**src/rtl/up_dn_counter_driver.sv**
```systemverilog
// Command-side driver for a saturating up/down counter: optional preload, then steps toward Target.
// Optional Steps output (command-cycle count) enabled by defining UP_DN_DRIVER_STEP_COUNT_EN.
module up_dn_counter_driver #(
    parameter int WIDTH   = 5,
    parameter int TIMEOUT = 40
) (
    input  logic             CLK,
    input  logic             RST,
    input  logic             Start,
    input  logic [WIDTH-1:0] Target,
    input  logic             Use_Load,
    input  logic [WIDTH-1:0] Load_Val,
    input  logic [WIDTH-1:0] Counter,
    input  logic             High,
    input  logic             Low,
    output logic [WIDTH-1:0] IN,
    output logic             Load,
    output logic             Up,
    output logic             Down,
    output logic             Busy,
    output logic             Done,
    output logic             Err
`ifdef UP_DN_DRIVER_STEP_COUNT_EN
    ,
    output logic [WIDTH:0]   Steps
`endif
);

    localparam int TW = $clog2(TIMEOUT + 1);
    localparam logic [TW-1:0] TLAST = TW'(TIMEOUT - 1);

    typedef enum logic [1:0] {IDLE, LOAD, STEP, DONE} state_t;

    state_t           state, state_nx;
    logic [WIDTH-1:0] target_q, load_val_q;
    logic             use_load_q;
    logic             err_q, err_nx;
    logic [TW-1:0]    timer_q;
    logic             accept;

    assign accept = (state == IDLE) && Start;

    always_ff @(posedge CLK) begin
        if (RST) begin
            state      <= IDLE;
            err_q      <= 1'b0;
            target_q   <= '0;
            load_val_q <= '0;
            use_load_q <= 1'b0;
            timer_q    <= '0;
        end else begin
            state <= state_nx;
            err_q <= err_nx;
            if (accept) begin
                target_q   <= Target;
                load_val_q <= Load_Val;
                use_load_q <= Use_Load;
            end
            // Timer only runs while stepping, so it is zero on every STEP entry.
            if (state == STEP) timer_q <= timer_q + 1'b1;
            else               timer_q <= '0;
        end
    end

    always_comb begin
        state_nx = state;
        err_nx   = err_q;
        IN       = '0;
        Load     = 1'b0;
        Up       = 1'b0;
        Down     = 1'b0;
        Busy     = 1'b0;
        Done     = 1'b0;
        Err      = 1'b0;
        case (state)
            IDLE: begin
                if (Start) begin
                    state_nx = Use_Load ? LOAD : STEP;
                    err_nx   = 1'b0;
                end
            end
            LOAD: begin
                Load     = 1'b1;
                IN       = load_val_q;
                Busy     = 1'b1;
                state_nx = STEP;
            end
            STEP: begin
                Busy = 1'b1;
                if (Counter == target_q) begin
                    state_nx = DONE;
                    err_nx   = 1'b0;
                end else begin
                    if (Counter < target_q) begin
                        Up = 1'b1;
                        if (High) begin
                            state_nx = DONE;
                            err_nx   = 1'b1;
                        end
                    end else begin
                        Down = 1'b1;
                        if (Low) begin
                            state_nx = DONE;
                            err_nx   = 1'b1;
                        end
                    end
                    if (timer_q == TLAST) begin
                        state_nx = DONE;
                        err_nx   = 1'b1;
                    end
                end
            end
            DONE: begin
                Done     = 1'b1;
                Err      = err_q;
                state_nx = IDLE;
            end
            default: state_nx = IDLE;
        endcase
    end

`ifdef UP_DN_DRIVER_STEP_COUNT_EN
    always_ff @(posedge CLK) begin
        if (RST)            Steps <= '0;
        else if (accept)    Steps <= '0;
        else if (Up || Down) Steps <= Steps + 1'b1;
    end
`endif

endmodule

```
**config.mk**
```make
export PLATFORM = asap7
export DESIGN_NAME = up_dn_counter_driver
export DESIGN_NICKNAME = d
export VERILOG_FILES = /design/src/rtl/up_dn_counter_driver.sv
export SDC_FILE = /design/constraint.sdc
export NUM_CORES = 1
export LEC_CHECK = 0
export ABC_CLOCK_PERIOD_IN_PS = 431
export BUFFER_PORTS_ARGS = -buffer_cell BUFx2_ASAP7_75t_R
export CORE_MARGIN = 1.5
export CORE_UTILIZATION = 42
export CORNER = WC
export CTS_CLUSTER_DIAMETER = 25
export DETAILED_ROUTE_END_ITERATION = 8
export PLACE_DENSITY = 0.72
export SKIP_LAST_GASP = 1
export SYNTH_ARGS = -nofsm -noshare
export SYNTH_HDL_FRONTEND = slang
export SYNTH_SLANG_ARGS = --single-unit
```
**constraint.sdc**
```tcl
# times in ps, capacitances in fF
create_clock -name CLK -period 431 [get_ports CLK]
set_input_delay 21.55 -clock CLK [delete_from_list [all_inputs] [get_ports CLK]]
set_output_delay 21.55 -clock CLK [all_outputs]
set_load 1 [all_outputs]
```
Yosys cells after proc, flatten, opt, wreduce, memory -nomap -nowiden
Cells that the tools add are included.
Word-level totals
  word-level logic and storage cells: 49
  output and inout bits: 11
  input port bits: 21
  flip-flop bits (word level): 19
Cells by class
  bitwise logic cells: 1
  add/subtract/negate cells: 1
  reduce and logical (&&, ||, !) cells: 7
  mux-type cells: 26
  magnitude comparators: 1
  eq/ne operators: 8
Operator list (number)
  1-bit 2-to-1 mux: 16
  2-bit 2-to-1 mux: 7
  2-bit case mux with 4 select lines: 1
  6-bit by 1-bit adder with 6-bit output (second input constant): 1
  6-bit equality test (second input constant): 1
  5-bit equality test: 1
  5-bit less-than comparator: 1
  5-bit 2-to-1 mux: 1
  5-bit by 2-bit != test with 1-bit output (second input constant): 1
  5-bit by 4-bit != test with 1-bit output (second input constant): 1
  2-bit equality test (second input constant): 2
  4-bit AND reduction: 1
  2-bit OR reduction: 2
  3-bit AND reduction: 1
  2-bit by 1-bit equality test with 1-bit output (second input constant): 1
  2-bit zero test: 1
  2-bit != test (second input constant): 1
  1-bit case mux with 2 select lines: 1
  2-bit nonzero test: 1
  1-bit logical AND: 1
  1-bit inverter: 1

Logic depth before layout (Yosys ltp)
Gate-level depths: netlist of run 1.
  word-level depth: 5
  gate-level depth with buffers: 8
  mapped depth without buffers: 6

Worst setup path after synthesis of run 1
Ideal clock, no wire load.
  path type: register to register
  from: reg target_q[4]
  to: reg state[1]
  required time: 423.1 ps
  clock period less this slack: 414.0 ps
  library setup time: 7.9 ps
  cell stages (with the launch flop): 8
  buffers on the path: 1
  arrival time: 406.0 ps
  slack: 17.0 ps
  cell sequence: DFFHQNx1 XOR2x1 OA211x2 AO21x2 AO31x2 AO32x1 OA211x2 BUFx6f
On the way
  longest elaborated chain between the ends: 5
  elaborated cells between the ends (all ways): 9
  classes of those cells: order compare (1); eq/ne (3); mux (4); reduce/logical (1)
RTL lines
  start, declared: line 35  | logic [WIDTH-1:0] target_q, load_val_q;
  start signal, assigned: line 55  | target_q <= Target;
  5-bit less-than comparator: line 94  | if (Counter < target_q) begin
  2-bit 2-to-1 mux: line 94
  2-bit 2-to-1 mux: line 107  | if (timer_q == TLAST) begin
  2-bit 2-to-1 mux: line 90  | if (Counter == target_q) begin
  2-bit case mux with 4 select lines: line 75  | case (state)
  end signal, assigned: line 52  | state <= state_nx;
  end, declared: line 34  | state_t state, state_nx;
Parallel ways exist; a longest one is shown, timed or not.
A chain may end at the register's enable or synchronous reset.

Final worst setup path of run 1
  from: reg target_q[4]
  to: out Down
On the way
  longest elaborated chain between the ends: 4
  elaborated cells between the ends (all ways): 5
  classes of those cells: order compare (1); eq/ne (1); mux (3)
RTL lines
  5-bit less-than comparator: line 94
  1-bit 2-to-1 mux: line 94
  1-bit 2-to-1 mux (*): line 90
  1-bit 2-to-1 mux (*): line 75
  end, declared: line 19  | output logic Down,
Every way passes the cells marked *; elsewhere a longest branch is shown, timed or not.

==> results of run 1 <==
[layout by cell type, fill, tap and decap left out, drive strengths merged]
cell type  synthesis  layout
OR2                3       3
NAND2             21      21
INV                7       7
AO32               1       1
AOI221             1       1
OAI22              1       1
BUF               16      50
AND3               4       4
OAI21              1       1
OA211             13      13
AND2               7       7
DFFHQN            19      19
XOR2               5       5
AO31               1       1
MAJ                1       1
AOI21              2       2
AO21               1       1
AND4               1       1
NOR2               7       7
AOI211             1       1
AO221              1       1
OR3                5       5
[stage by stage]
step	power, µW	worst slack, ps
2_1_floorplan	75.9	17.0
3_3_place_gp	78.5	40.1
3_5_place_dp	79.1	32.4
4_1_cts	98.8	11.6
5_1_grt	101	3.69
6_report	98.5	13.2
[synthesized netlist by cell type]
cell type  instances
AND2x2             7
AND3x1             4
AND4x2             1
AO21x2             1
AO221x1            1
AO31x2             1
AO32x1             1
AOI211x1           1
AOI21x1            2
AOI221x1           1
BUFx2             14
BUFx5              1
BUFx6f             1
DFFHQNx1          19
INVx1              7
MAJx2              1
NAND2x1           21
NOR2x1             7
OA211x2           13
OAI21x1            1
OAI22x1            1
OR2x2              3
OR3x1              5
XOR2x1             1
XOR2x2             4
[metal layers]
layer  track usage [%]  vias to the layer above  wire length, µm  share of wire (%)
M7                   0                        -                0                  0
M5                2.25                        0               21                7.2
M3                8.76                       64              125                 43
M4                2.22                       18               32                 11
M1                   -                      457                -                  -
M2                9.15                      579              112                 38
M6                   0                        0                0                  0
[cell families after synthesis]
family | count (synthesis) | share of synthesized area (%)
buffers and inverters | 23 | 10.4
AND/OR/NAND/NOR | 48 | 27.6
flip-flops | 19 | 36.2
AO/OA/AOI/OAI | 23 | 19.5
XOR/XNOR | 5 | 5.34
adder cells (fa/ha/maj) | 1 | 0.858
[worst min-delay path: stages]
cell and delay, ps:
BUFx2 19, BUFx2 25, OR2x2 27, OAI22x1 12
[final timing paths]
kind              slack (ps)    endpoint  cells after the start         from
setup / recovery          13        Down                      5  target_q[4]
setup reg to reg          27    state[1]                      6  target_q[4]
hold reg to reg           98  timer_q[2]                      2   timer_q[2]
hold / removal             9       err_q                      4          RST
[power groups by stage]
| stage | registers [µW] | clock network [µW] | logic, µW |
|---|---|---|---|
| 2_1_floorplan | 50.9 | 0 | 25.0 |
| 3_3_place_gp | 51.2 | 0 | 27.3 |
| 3_5_place_dp | 51.3 | 0 | 27.8 |
| 4_1_cts | 49.6 | 20.0 | 29.3 |
| 5_1_grt | 49.8 | 20.9 | 30.7 |
| 6_report | 49.5 | 19.8 | 29.1 |
[cell type report]
class	count	share of cell area (%)
multi-input cells	77	43.2
flip-flops and latches	19	29.3
repair buffers	46	17.8
well taps	42	6.48
inverters	7	1.62
clock buffers	4	1.54
[state kept, by name (all words and copies together), names as in the netlist]
register,cells
load_val_q,5
state,2
target_q,5
err_q,1
timer_q,6
[repair_timing]
| action | in CTS | in global routing |
|---|---|---|
| hold endpoints to repair | 12 | 0 |
| setup buffers | 0 | 0 |
| setup endpoints to repair | 0 | 0 |
| hold buffers | 12 | 0 |
==> impl_metrics.env, run 1 <==
export IMPL_cts_tree="done"
export IMPL_grt_first_pass_wirelength_um=479
export IMPL_grt_pass1_vias=1142
export IMPL_synth_seq_area_share_pct=36.2
export IMPL_via_count=1118
export IMPL_clkPwrFrac_pct=20.1
export IMPL_placement_io_buffers=31
export IMPL_area_delta_synth_final_pct=23.5
export IMPL_fp_row_count=21
export IMPL_final_fill_count=170
export IMPL_final_area_um2=18.9
export IMPL_die_h_um=9.03
export IMPL_crit_fanout=3
export IMPL_leakage_uw=0.214
export IMPL_timing_critical_path_max_delay_family="compound AO/OA/AOI/OAI gates"
export IMPL_critical_path_start_type="flop"
export IMPL_placed_cells=179
export IMPL_seq_power_share_pct=50.3
export IMPL_grt_setup_unrepaired="false"
export IMPL_hp_class="primary input to flop"
export IMPL_total_switching_power_uw=29.1
export IMPL_netlist_top_cells_area="DFFHQNx1, NAND2x1, OA211x2"
export IMPL_layout_drive_gt1_share_pct=52.9
export IMPL_power_report_internal_total_uw=69.2
export IMPL_clk_pin_slew_worst_paths_ps=50
export IMPL_finalHoldWorstSlack_ps=8.58
export IMPL_source_to_sink_clock_delay_at_the_later_pin_of_the_worst_skew_pair_ps=68
export IMPL_register_bit_total_from_synthesis=19
export IMPL_critical_path_slowest_cell="DFFHQNx1"
export IMPL_clock_tree_root_cell="BUFx2"
export IMPL_clockBufferDepth=2
export IMPL_gp_congestion=0.504
export IMPL_synthDistinctLibCells=25
export IMPL_worstSetupPathType="flop to output port"
export IMPL_multiInputGateArea_um2=8.16
export IMPL_detail_routed_net_length_per_standard_cell_um=1.49
export IMPL_setup_worst_path_end_class="output port"
export IMPL_drt_pass1_iter_count=4
export IMPL_yosysWarningCount=1
export IMPL_setup_total_negative_slack_ps=0
export IMPL_design_die_area_um2=81.6
export IMPL_final_max_tran_viols=0
export IMPL_critical_path_max_stage_delay_ps=106
export IMPL_initial_core_util_pct=45.0
export IMPL_die_x_um=9.03
export IMPL_num_io_pins=32
export IMPL_max_freq_ghz=2.39
export IMPL_post_detailed_routing_wire_length_um=291
export IMPL_grt_remaining_overflow=0
export IMPL_mapped_avg_cell_area_um2=0.129
export IMPL_fp_coreArea_um2=34.0
export IMPL_path_cells="XOR2x1 > OA211x2 > AO21x2 > AND2x2 > BUFx2"
export IMPL_synth_top_cell_area_share_pct=36.2
export IMPL_grt_start_max_net_pins=21
export IMPL_synth_area_um2=15.3
export IMPL_layoutNonFillerInstCount=195
export IMPL_max_cap_violations=0
export IMPL_postLayoutCoreUtil_pct=55.6
export IMPL_worst_pin_slew_ps=128
export IMPL_seq_area_um2=5.54
export IMPL_vdd_ir_drop_worst_mv=1.65
export IMPL_timing_final_crit_share_pct=96.9
export IMPL_cell_taking_the_most_area_after_synthesis="DFFHQNx1"
export IMPL_status="finished clean"
export IMPL_cellPowerDensity_nw_per_um2=5210
export IMPL_slew_headroom_pct=60.0
export IMPL_clock_sink_count=19
export IMPL_synth_cells=119
export IMPL_finClkSkew_ps=5.66
export IMPL_route_detailed_vias_per_inst=5.73
export IMPL_postSynthNetCount=140
export IMPL_post_cts_resized=0
export IMPL_dr_first_iter_drc_count=23
export IMPL_cts_htree_levels=1
export IMPL_ant_nets=0
export IMPL_arrival_ps=396
export IMPL_net_total_in_the_final_layout=175
export IMPL_timing_final_setup_violations=0
export IMPL_half_perimeter_wire_length_after_placement_um=226
export IMPL_path_buf_inv=1
export IMPL_placedInstanceArea_um2=17.7
export IMPL_final_hold_violation_count=0
export IMPL_grtUsageTotal_pct=4.55
export IMPL_cts_bufs_inserted=3
export IMPL_finalCriticalPeriod_ps=418
export IMPL_n_antenna_cell=0
export IMPL_p_sw_share_pct=29.5
export IMPL_power_frac_comb_pct=29.6
export IMPL_drc=0
export IMPL_crit_required_ps=409
No activity file was read; power rests on OpenSTA's default activity.
==> inputs of run 2 (changes only) <==
- ABC_CLOCK_PERIOD_IN_PS: 431 -> 350
- PLACE_DENSITY: 0.72 -> 0.74
- clock period: 431 -> 350 ps (I/O delays scaled with it)
==> run 2 against run 1 <==
  * The run now ends with negative setup slack unresolved
  * Via count rose by 5.2%
  * Critical path depth rose by 1
  * Worst setup slack got worse by 80 ps
  * Core utilization rose by 6.0 points
  * Non-clock buffer count rose by 20
  * Clock skew rose by 0.17 ps
  * Combinational power rose by 60%
  * First-iteration DRC count rose by 48%
  * Worst hold slack improved by 6.1 ps
  * Critical endpoint unchanged
  * Largest cell class unchanged
==> impl_metrics.env, run 2 (synthesis results as in run 1) <==
export IMPL_timing_final_crit_share_pct=119
export IMPL_drt_pass1_iter_count=2
export IMPL_maxUsedRoutingLayer="M5"
export IMPL_max_freq_ghz=2.40
export IMPL_die_h_um=9.03
export IMPL_placedInstanceArea_um2=18.7
export IMPL_leakage_uw=0.256
export IMPL_reg2regPathDepth=7
export IMPL_num_io_pins=32
export IMPL_detail_routed_net_length_per_standard_cell_um=1.46
export IMPL_dr_first_iter_drc_count=34
export IMPL_ff2ff_setup_slack_ps=-63
export IMPL_crit_fanout=3
export IMPL_grt_pass1_vias=1215
export IMPL_source_to_sink_clock_delay_at_the_later_pin_of_the_worst_skew_pair_ps=69
export IMPL_clock_sink_count=19
export IMPL_via_count=1176
export IMPL_cts_bufs_inserted=3
export IMPL_m4_length_um=25
export IMPL_critical_path_start_type="flop"
export IMPL_seq_power_share_pct=43.1
export IMPL_final_hold_violation_count=0
export IMPL_p_sw_share_pct=28.4
export IMPL_timing_final_setup_violations=5
export IMPL_worst_pin_slew_ps=72.9
export IMPL_net_total_in_the_final_layout=195
export IMPL_cts_htree_levels=1
export IMPL_arrival_ps=399
export IMPL_timing_rr_end="state[1]"
export IMPL_crit_start="target_q[3]"
export IMPL_fp_coreArea_um2=34.0
export IMPL_status="finished, violations left"
export IMPL_slew_headroom_pct=77.2
export IMPL_finalHoldWorstSlack_ps=14.7
export IMPL_finalCriticalPeriod_ps=417
export IMPL_finClkSkew_ps=5.83
export IMPL_finalPower_uw=140
export IMPL_layout_drive_gt1_share_pct=59.5
export IMPL_drc=0
export IMPL_setup_total_negative_slack_ps=-296
export IMPL_grt_setup_unrepaired="true"
export IMPL_setup_worst_path_end_class="output port"
export IMPL_total_switching_power_uw=39.7
export IMPL_vdd_ir_drop_worst_mv=1.90
export IMPL_clockBufferDepth=2
export IMPL_crit_required_ps=333
export IMPL_route_detailed_vias_per_inst=5.47
export IMPL_holdCritStartpoint="Target[0]"
export IMPL_biggest_register="timer_q"
export IMPL_violations_in_the_final_reports="negative setup slack"
export IMPL_n_antenna_cell=0
export IMPL_layout_cells_most_common_list="BUFx2, NAND2x1, DFFHQNx1, OA211x2, BUFx3"
export IMPL_die_x_um=9.03
export IMPL_grt_start_max_net_pins=21
export IMPL_postLayoutCoreUtil_pct=61.6
export IMPL_final_max_tran_viols=0
export IMPL_initial_core_util_pct=45.0
export IMPL_hp_class="primary input to flop"
export IMPL_worstSetupPathType="flop to output port"
export IMPL_grt_first_pass_wirelength_um=505
export IMPL_cellPowerDensity_nw_per_um2=6680
export IMPL_critical_path_endpoint="Down"
export IMPL_grt_remaining_overflow=0
export IMPL_final_critical_path_setup_slack_ps=-66.8
export IMPL_reg_largest_list="timer_q (6), load_val_q (5), target_q (5)"
export IMPL_mostFrequentLayoutCell="BUFx2"
export IMPL_power_frac_comb_pct=33.3
export IMPL_fp_row_count=21
export IMPL_power_report_internal_total_uw=99.8
export IMPL_clkPwrFrac_pct=23.6
export IMPL_clk_pin_slew_worst_paths_ps=56
export IMPL_ant_nets=0
export IMPL_cts_tree="done"
export IMPL_clock_tree_root_cell="BUFx2"
export IMPL_placement_io_buffers=31
export IMPL_largest_register_ffs=6
export IMPL_max_cap_violations=0
export IMPL_design_die_area_um2=81.6
export IMPL_grtUsageTotal_pct=4.89
export IMPL_regToRegStartpoint="target_q[3]"
export IMPL_final_area_um2=20.9
export IMPL_routedLengthm2_um=122
export IMPL_m3_length_um=149
export IMPL_half_perimeter_wire_length_after_placement_um=237
export IMPL_gp_congestion=0.518
export IMPL_post_detailed_routing_wire_length_um=313
export IMPL_area_delta_synth_final_pct=36.8
==> run 2: stage by stage <==
step	instances	setup WS [ps]
final	215	-66.8
after global placement	192	-24.0
after detailed placement	192	-31.0
after global routing	215	-78.3
after CTS	212	-71.0
after floorplan	119	-58.2
==> run 2: metal layers <==
metal  vias to the layer above  GRT usage (%)
M1                         497              -
M5                           0           1.82
M3                          53           10.1
M6                           0              0
M4                          18           2.07
M7                           -              0
M2                         608           9.80
==> run 2: layout make-up <==
type / count / area (µm²)
clock buffers: 4 / 0.423
fillers: 169 / 13.1
inverters: 7 / 0.335
multi-input cells: 77 / 8.28
flip-flops and latches: 19 / 5.54
well taps: 42 / 1.22
repair buffers: 66 / 5.12
==> run 2: how the worst min path moves through the flow <==
stage                   to  slack, ps  depth (start not counted)
2_1_floorplan        err_q         35                          2
3_3_place_gp         err_q         61                          3
3_5_place_dp         err_q         64                          3
4_1_cts              err_q          1                          4
5_1_grt        target_q[0]         10                          3
6_report       target_q[0]         15                          3
==> run 2: critical path, cell delays in order, from the launching register on <==
cell and delay [ps]:
DFFHQNx1 98, XOR2x2 46, OA211x2 61, AO21x2 42, BUFx3 30, AND2x4 28, BUFx6f 24
==> run 2: repair_timing <==
item,4_1_cts,5_1_grt
pin swaps,7,4
setup endpoints to repair,12,12
setup buffers,4,2
hold buffers,12,1
endpoints found under the hold margin,12,1
resized for setup,6,8
==> run 2: power groups by stage <==
stage / Sequential, µW / Clock, µW / Combinational (µW)
detailed placement: 62.4 / 0 / 39.1
floorplan: 62.7 / 0 / 30.7
finish: 60.2 / 33.0 / 46.6
global placement: 62.3 / 0 / 38.4
global route: 60.5 / 35.0 / 48.8
CTS: 60.2 / 33.3 / 44.9
==> inputs of run 3 (changes only) <==
- CORE_ASPECT_RATIO: default -> 1.1
- GPL_TIMING_DRIVEN: default -> 0
==> run 3 against run 2 <==
  * The run still ends with negative setup slack unresolved
  * Clock power is 26% lower
  * Sequential cell count stayed put
  * Die area hardly changed
  * Critical path depth is 1 higher
  * Worst setup slack better by 14 ps
  * Sequential power hardly changed
  * Cell count is 4.7% lower
  * Highest routed layer unchanged
==> impl_metrics.env, run 3 (synthesis results as in run 1) <==
export IMPL_max_cap_violations=0
export IMPL_timing_final_crit_share_pct=115
export IMPL_max_freq_ghz=2.48
export IMPL_placement_io_buffers=31
export IMPL_drt_pass1_iter_count=4
export IMPL_hp_class="primary input to flop"
export IMPL_grtUsageTotal_pct=4.58
export IMPL_ff2ff_setup_slack_ps=-53
export IMPL_arrival_ps=452
export IMPL_total_switching_power_uw=37.2
export IMPL_area_delta_synth_final_pct=29.4
export IMPL_vdd_ir_drop_worst_mv=3.26
export IMPL_slew_headroom_pct=77.9
export IMPL_hold_path_end="err_q"
export IMPL_via_count=1122
export IMPL_clock_tree_root_cell="BUFx2"
export IMPL_cts_bufs_inserted=3
export IMPL_layout_drive_gt1_share_pct=55.9
export IMPL_clockBufferDepth=2
export IMPL_n_antenna_cell=0
export IMPL_clk_pin_slew_worst_paths_ps=51
export IMPL_m3_length_um=135
export IMPL_final_hold_violation_count=0
export IMPL_net_total_in_the_final_layout=183
export IMPL_drc=0
export IMPL_crit_fanout=3
export IMPL_die_h_um=9.33
export IMPL_setup_total_negative_slack_ps=-224
export IMPL_final_fill_count=187
export IMPL_critical_path_start_type="flop"
export IMPL_power_frac_comb_pct=33.5
export IMPL_grt_setup_unrepaired="true"
export IMPL_seq_power_share_pct=47.4
export IMPL_final_critical_path_setup_slack_ps=-53.1
export IMPL_ant_nets=0
export IMPL_dr_first_iter_drc_count=29
export IMPL_finClkSkew_ps=5.84
export IMPL_clock_sink_count=19
export IMPL_leakage_uw=0.236
export IMPL_power_report_internal_total_uw=89.8
export IMPL_mostFrequentLayoutCell="BUFx2"
export IMPL_worstSetupPathType="flop to flop"
export IMPL_route_detailed_vias_per_inst=5.47
export IMPL_half_perimeter_wire_length_after_placement_um=235
export IMPL_grt_pass1_vias=1123
export IMPL_clkPwrFrac_pct=19.1
export IMPL_grt_first_pass_wirelength_um=477
export IMPL_regToRegStartpoint="target_q[3]"
export IMPL_post_detailed_routing_wire_length_um=297
export IMPL_final_max_tran_viols=0
export IMPL_status="finished, violations left"
export IMPL_initial_core_util_pct=45.0
export IMPL_finalPower_uw=127
export IMPL_largest_register_ffs=6
export IMPL_design_die_area_um2=81.6
export IMPL_timing_final_setup_violations=5
export IMPL_crit_required_ps=399
export IMPL_crit_start="target_q[3]"
export IMPL_reg_largest_list="timer_q (6), load_val_q (5), target_q (5)"
export IMPL_cellPowerDensity_nw_per_um2=6430
export IMPL_fp_coreArea_um2=34.0
export IMPL_worst_pin_slew_ps=70.8
export IMPL_finalCriticalPeriod_ps=403
export IMPL_min_delay_path_depth=4
export IMPL_num_io_pins=32
export IMPL_gp_congestion=0.511
export IMPL_cts_tree="done"
export IMPL_reg2regPathDepth=7
export IMPL_biggest_register="timer_q"
export IMPL_grt_start_max_net_pins=11
export IMPL_grt_remaining_overflow=0
export IMPL_holdCritStartpoint="RST"
export IMPL_detail_routed_net_length_per_standard_cell_um=1.45
export IMPL_die_x_um=8.75
export IMPL_p_sw_share_pct=29.2
export IMPL_fp_row_count=22
export IMPL_routedLengthm2_um=111
export IMPL_m4_length_um=33
export IMPL_setup_worst_path_end_class="flop"
export IMPL_timing_rr_end="state[0]"
export IMPL_cts_htree_levels=1
export IMPL_violations_in_the_final_reports="negative setup slack"
export IMPL_layout_cells_most_common_list="BUFx2, NAND2x1, DFFHQNx1, OA211x2"
export IMPL_source_to_sink_clock_delay_at_the_later_pin_of_the_worst_skew_pair_ps=67
run 3: how the worst max path moves through the flow:
| stage | cells after the start | endpoint | slack, ps |
|---|---|---|---|
| floorplan | 7 | state[1] | -58 |
| global placement | 7 | state[1] | -68 |
| detailed placement | 7 | state[1] | -70 |
| CTS | 7 | err_q | -56 |
| global route | 7 | err_q | -66 |
| finish | 7 | state[0] | -53 |
run 3: power by group through the flow:
stage	Sequential, µW	Clock (µW)	Combinational [µW]
floorplan	62.7	0	30.7
global placement	63.0	0	38.3
detailed placement	63.2	0	38.8
CTS	60.4	24.8	42.0
global route	60.7	26.1	44.8
finish	60.3	24.3	42.7
run 3: layer usage:
layer  vias up  share of wire (%)  GRT usage (%)
M7           -                  0              0
M6           0                  0              0
M5           0                5.7           2.50
M4          19                 11           2.89
M3          62                 45           8.55
M2         569                 37           8.69
M1         472                  -              -
run 3: what timing repair did:
item / CTS / global route
setup buffers: 6 / 1
setup endpoints to repair: 22 / 10
gates resized for setup: 5 / 2
hold buffers: 2 / 0
endpoints found under the hold margin: 2 / 0
pin swaps: 7 / 3
run 3: final cells by class:
class	instances	area [µm²]	share of cell area, %
Multi-Input combinational cell	77	8.22	41.6
Sequential cell	19	5.54	28.0
Timing Repair Buffer	40	2.99	15.1
Tap cell	44	1.28	6.48
Buffer	14	1.15	5.82
Inverter	7	0.306	1.55
Clock buffer	4	0.292	1.47
run 3: critical path, stage by stage, from the launching register on:
cell and delay, ps:
DFFHQNx1 97, XOR2x2 47, OA211x2 60, AO21x2 47
AO31x2 32, BUFx3 27, AOI221x1 30, OA211x2 45
run 3: per-stage QoR:
stage | cell area (µm²) | hold slack (ps) | setup slack, ps | cells | utilization (%)
floorplan | 15.3 | 34.6 | -58.2 | 119 | -
global placement | 18.8 | 60.6 | -67.6 | 194 | 55.4
detailed placement | 18.8 | 61.9 | -69.6 | 194 | 55.4
CTS | 19.7 | 2.11 | -55.7 | 204 | 57.8
global route | 19.8 | 0.141 | -66.3 | 205 | 58.2
finish | 19.8 | 2.76 | -53.1 | 205 | 58.2
